==> config.mk <==
export PLATFORM = ihp-sg13g2
export DESIGN_NAME = cache_arbiter
export DESIGN_NICKNAME = d
export VERILOG_FILES = /design/src/rtl/rv32i_types.sv /design/src/rtl/cache_arbiter.sv
export SDC_FILE = /design/constraint.sdc
export NUM_CORES = 1
export LEC_CHECK = 0
export ABC_AREA = 1
export BUFFER_PORTS_ARGS = -buffer_cell sg13g2_buf_4
export CAP_MARGIN = 20
export CORE_AREA = 18 18 457 460
export DETAILED_ROUTE_END_ITERATION = 7
export DIE_AREA = 0 0 475 478
export SLEW_MARGIN = 20
export SYNTH_ARGS = -nofsm -noshare
export SYNTH_HDL_FRONTEND = slang
export SYNTH_SLANG_ARGS = --single-unit
==> constraint.sdc <==
create_clock -name clk -period 1.91 [get_ports clk]
set_input_delay 0.2865 -clock clk [delete_from_list [all_inputs] [get_ports clk]]
set_output_delay 0.2865 -clock clk [all_outputs]
set_load 0.02 [all_outputs]
==> src/rtl/rv32i_types.sv <==
// rv32i_types: shared control types for the rv32i core, including the cache arbiter FSM state and grant encoding
package rv32i_types;

  typedef enum logic [1:0] {
    IDLE,
    SERVE_I,
    SERVE_D,
    RESP
  } arb_state_t;

  typedef enum logic {
    GRANT_I,
    GRANT_D
  } grant_t;

endpackage

==> src/rtl/cache_arbiter.sv <==
// cache_arbiter: round-robin arbiter sharing one physical memory port between icache fills and dcache fills/writebacks
// Ports:
//   clk, rst_n                        clock, async active-low reset
//   i_read/i_address -> i_rdata/i_resp          icache line-fill request and response
//   d_read/d_write/d_address/d_wdata -> d_rdata/d_resp  dcache fill/writeback request and response
//   pmem_read/pmem_write/pmem_address/pmem_wdata <- pmem_rdata/pmem_resp  physical memory port
module cache_arbiter
  import rv32i_types::*;
#(
  parameter int ADDR_W = 32,
  parameter int LINE_W = 256
) (
  input  logic              clk,
  input  logic              rst_n,
  input  logic              i_read,
  input  logic [ADDR_W-1:0] i_address,
  output logic [LINE_W-1:0] i_rdata,
  output logic              i_resp,
  input  logic              d_read,
  input  logic              d_write,
  input  logic [ADDR_W-1:0] d_address,
  input  logic [LINE_W-1:0] d_wdata,
  output logic [LINE_W-1:0] d_rdata,
  output logic              d_resp,
  output logic              pmem_read,
  output logic              pmem_write,
  output logic [ADDR_W-1:0] pmem_address,
  output logic [LINE_W-1:0] pmem_wdata,
  input  logic [LINE_W-1:0] pmem_rdata,
  input  logic              pmem_resp
);

  arb_state_t        state, state_n;
  grant_t            last_grant;
  logic              op_w;
  logic [ADDR_W-1:0] addr_q;
  logic [LINE_W-1:0] wdata_q, line_q;
  logic              d_req, pick_i, serving;

  assign d_req   = d_read | d_write;
  // icache wins unless the dcache is also asking and the icache was served last
  assign pick_i  = i_read & (~d_req | (last_grant == GRANT_D));
  assign serving = (state == SERVE_I) || (state == SERVE_D);

  always_comb begin
    state_n = state == IDLE ? (pick_i ? SERVE_I : d_req ? SERVE_D : IDLE)
            : state == RESP ? IDLE
            : pmem_resp     ? RESP : state;
  end

  always_ff @(posedge clk or negedge rst_n) begin
    if (!rst_n) state <= IDLE;
    else        state <= state_n;
  end

  // last_grant is updated on pmem_resp, so in RESP it names the requester just served
  always_comb begin
    pmem_read  = serving & ~op_w;
    pmem_write = serving & op_w;
    i_resp     = (state == RESP) && (last_grant == GRANT_I);
    d_resp     = (state == RESP) && (last_grant == GRANT_D);
  end

  assign pmem_address = addr_q;
  assign pmem_wdata   = wdata_q;
  assign i_rdata      = line_q;
  assign d_rdata      = line_q;

  always_ff @(posedge clk or negedge rst_n) begin
    if (!rst_n) begin
      last_grant <= GRANT_D;
      op_w       <= 1'b0;
      addr_q     <= '0;
      wdata_q    <= '0;
      line_q     <= '0;
    end else if (state == IDLE) begin
      if (pick_i) begin
        addr_q <= i_address;
        op_w   <= 1'b0;
      end else if (d_req) begin
        addr_q  <= d_address;
        wdata_q <= d_wdata;
        op_w    <= d_write;
      end
    end else if (serving && pmem_resp) begin
      line_q     <= pmem_rdata;
      last_grant <= state == SERVE_I ? GRANT_I : GRANT_D;
    end
  end

endmodule

==> qor.yml <==
place_inst: 3501
via_per_inst: 5.46
drive_above_1_share: 0.454
wl_metal4_mm: 2.92
synth_mux_area_frac: 0.105
drc: 0
grt_pass1_wl_mm: 249
finalSetupViolCount: 0
required_ps: 2120
synth-seq-cells: 548
p_leak_nw: 8300
dr.pass1.iters: 5
crit_path_cell_trace: "nor2b_2 > nor2b_2 > nor2_2 > buf_8 > buf_8 > buf_2 > buf_1 > nand2_2 > o21ai_1"
synthCells: 2190
avgSynthCellArea_um2: 20.3
ys_warn_count: 1
cpPeakStageDelay_ps: 210
synth_common_cells: "dfrbpq_1 (548), inv_1 (290), buf_1 (265), o21ai_1 (257), mux2_1 (256)"
clk_pin_slew_ps: 20
synth.largest_area_cell: "dfrbpq_1"
worst_slew_pin_slew_ps: 262
yosysMostFrequentCell: "dfrbpq_1"
drt_wl_total_mm: 192
p_sw_frac: 0.317
initial_core_util: 0.231
cap_violations: 0
rsz0062_at_grt: "no"
fin_total_pwr_mw: 62.9
path_buf_inv: 4
metal2_length_mm: 99.1
synth-main-ff-cell: "dfrbpq_1"
hold_path.startpoint: "d_wdata[125]"
gp_congestion: 0.659
power.internal_mw: 43.0
first_iter_violations: 1228
hp-class: "primary input to register"
crit_path_max_fanout: 8
dp_hpwl_mm: 166
synth_comb_area_leader: "buffers and inverters"
die_x_um: 475
synth_compound_area_frac: 0.0525
cts_made_buffers: 86
final_max_slew_viol_count: 0
holdWs_ps: 96.0
cp-start-kind: "register"
switchingPower_mw: 19.9
critPathKind: "register to register"
cts_resized: 0
yosysSeqAreaShare: 0.605
antenna_found_initial: 5
clkLatencyLatePin_ps: 370
floorplan.die.height_um: 478
core_area_mm2: 0.192
grt-ovfl-total: 0
crit_slowest_cell: "dfrbpq_1"
p_seq_frac: 0.426
fill_cells: 11625
h-tree-depth: 4
syn_to_final_growth_pct: 61.9
finalInstanceArea_mm2: 0.0719
fin_cells: 3906
synthDistinctLibCells: 20
r2r_start: "last_grant$_DFFE_PN1P_"
syn_nets: 2772
fin_crit_sh: 0.788
antenna_left: 0
cts-root-buf: "buf_16"
synth_top_area_frac: 0.605
combPwrFrac: 0.396
crit_start: "last_grant$_DFFE_PN1P_"
syn-cell-area_mm2: 0.0444
portBuffers: 1385
cpLargestDelayFamily: "simple AND/OR/NAND/NOR gates"
cts_tree: "done"
nNetsFinal: 4477
placed_area_mm2: 0.0624
drv_fanout: 1
p_per_area_mw_per_mm2: 875
finalCriticalPeriod_ps: 1500
slew_headroom: 0.896
status: "complete, but fails checks"
synth-simple-area-share: 0.0995
max_freq_ghz: 0.665
vias: 21337
hold_viol: 0
drt-wirelength-per-cell_um: 49.2
num_rows: 116
synth_area_leaders: "dfrbpq_1 (60%), mux2_1 (10%), o21ai_1 (5.3%), nand2_2 (5.2%), buf_1 (4.3%)"
die-area_mm2: 0.227
grtUsageTotal: 0.105
crit_path_end_kind: "register"
synth_xor_xnor_area_share: 0
clock_power_share: 0.178
io_pins: 1386
tns_ps: 0
violations: "max-fanout violations"
cts.path.max_buffers: 3
grt_max_degree: 17
wl_metal3_mm: 90.0
ir_worst_vdd_mv: 24.6
top_layer: "Metal5"
arrival_ps: 1710
cts_sinks: 548
clock_skew_ps: 29.9
first_global_vias: 23004
taps: 0
## cell families after synthesis
logic type / Yosys count
buf+inv: 657
flops: 548
mux: 256
compound gates: 257
simple gates: 472
## timing repair
action                                 4_1_cts  5_1_grt
hold buffers                               306        0
setup buffers                                0        0
endpoints found under the hold margin      306        0
## layer usage
metal	track usage	vias to the layer above
Metal1	-	10548
Metal3	0.178	366
Metal4	0.00201	14
Metal2	0.247	10409
Metal5	0	-
## registers in the layout (all words and copies together) (netlist names)
register,cells
d_rdata,256
last_grant,1
op_w,1
pmem_address,32
pmem_wdata,256
state,2
## layout make-up
type,instances,area [um2],area share
antenna,1,5.44,0.0000757
sequential,548,26800,0.374
clock inverter,1,10.9,0.000151
multi-input combinational,985,11400,0.159
timing repair buffer,1981,27600,0.384
inverter,293,1600,0.0223
clock buffer,97,4400,0.0612
## path summary, 6_finish.rpt
check | depth (start not counted) | to | slack, ps
worst min register to register | 2 | pmem_wdata[161]$_DFFE_PN0P_ | 300
worst min-delay path | 3 | pmem_wdata[125]$_DFFE_PN0P_ | 100
max in group asynchronous | 5 | d_rdata[106]$_DFFE_PN0P_ | 970
worst max register to register | 9 | pmem_wdata[105]$_DFFE_PN0P_ | 410
min in group asynchronous | 2 | pmem_wdata[71]$_DFFE_PN0P_ | 370
worst max-delay path | 9 | pmem_wdata[105]$_DFFE_PN0P_ | 410
## placed cells by master, fill, tap and decap left out
| master | instances |
|---|---|
| inv_2 | 3 |
| buf_16 | 98 |
| nand2b_2 | 1 |
| nand2_2 | 214 |
| nand2_1 | 113 |
| nor2b_1 | 35 |
| nand3_1 | 34 |
| buf_8 | 13 |
| nor2_2 | 2 |
| nor2_1 | 37 |
| buf_1 | 222 |
| inv_4 | 1 |
| buf_4 | 1394 |
| nor2b_2 | 2 |
| antennanp | 1 |
| buf_2 | 45 |
| nor3_1 | 33 |
| dfrbpq_1 | 548 |
| mux2_1 | 256 |
| inv_1 | 290 |
| dlygate4sd3_1 | 306 |
| nand3b_1 | 1 |
| o21ai_1 | 257 |
## stage by stage
stage,util,setup WS (ps)
floorplan,-,806
global placement,0.325,336
detailed placement,0.325,277
CTS,0.374,365
global route,0.374,271
finish,0.374,406
## power by group through the flow
| stage | Combinational [mW] | Sequential, mW | Clock (mW) |
|---|---|---|---|
| 2_1_floorplan | 9.35 | 28.4 | 0 |
| 3_3_place_gp | 24.5 | 26.8 | 0 |
| 3_5_place_dp | 24.6 | 26.8 | 0 |
| 4_1_cts | 25.1 | 26.8 | 11.3 |
| 5_1_grt | 26.3 | 27.3 | 11.7 |
| 6_report | 24.9 | 26.8 | 11.2 |
## worst reg2reg max path, stage by stage (launching register included)
cell and delay [ps]:
dfrbpq_1 210, nor2b_2 170, nor2b_2 110, nor2_2 210, buf_8 160, buf_8 100
buf_2 110, buf_1 190, nand2_2 70, o21ai_1 60
(Power assumes the default switching activity.)
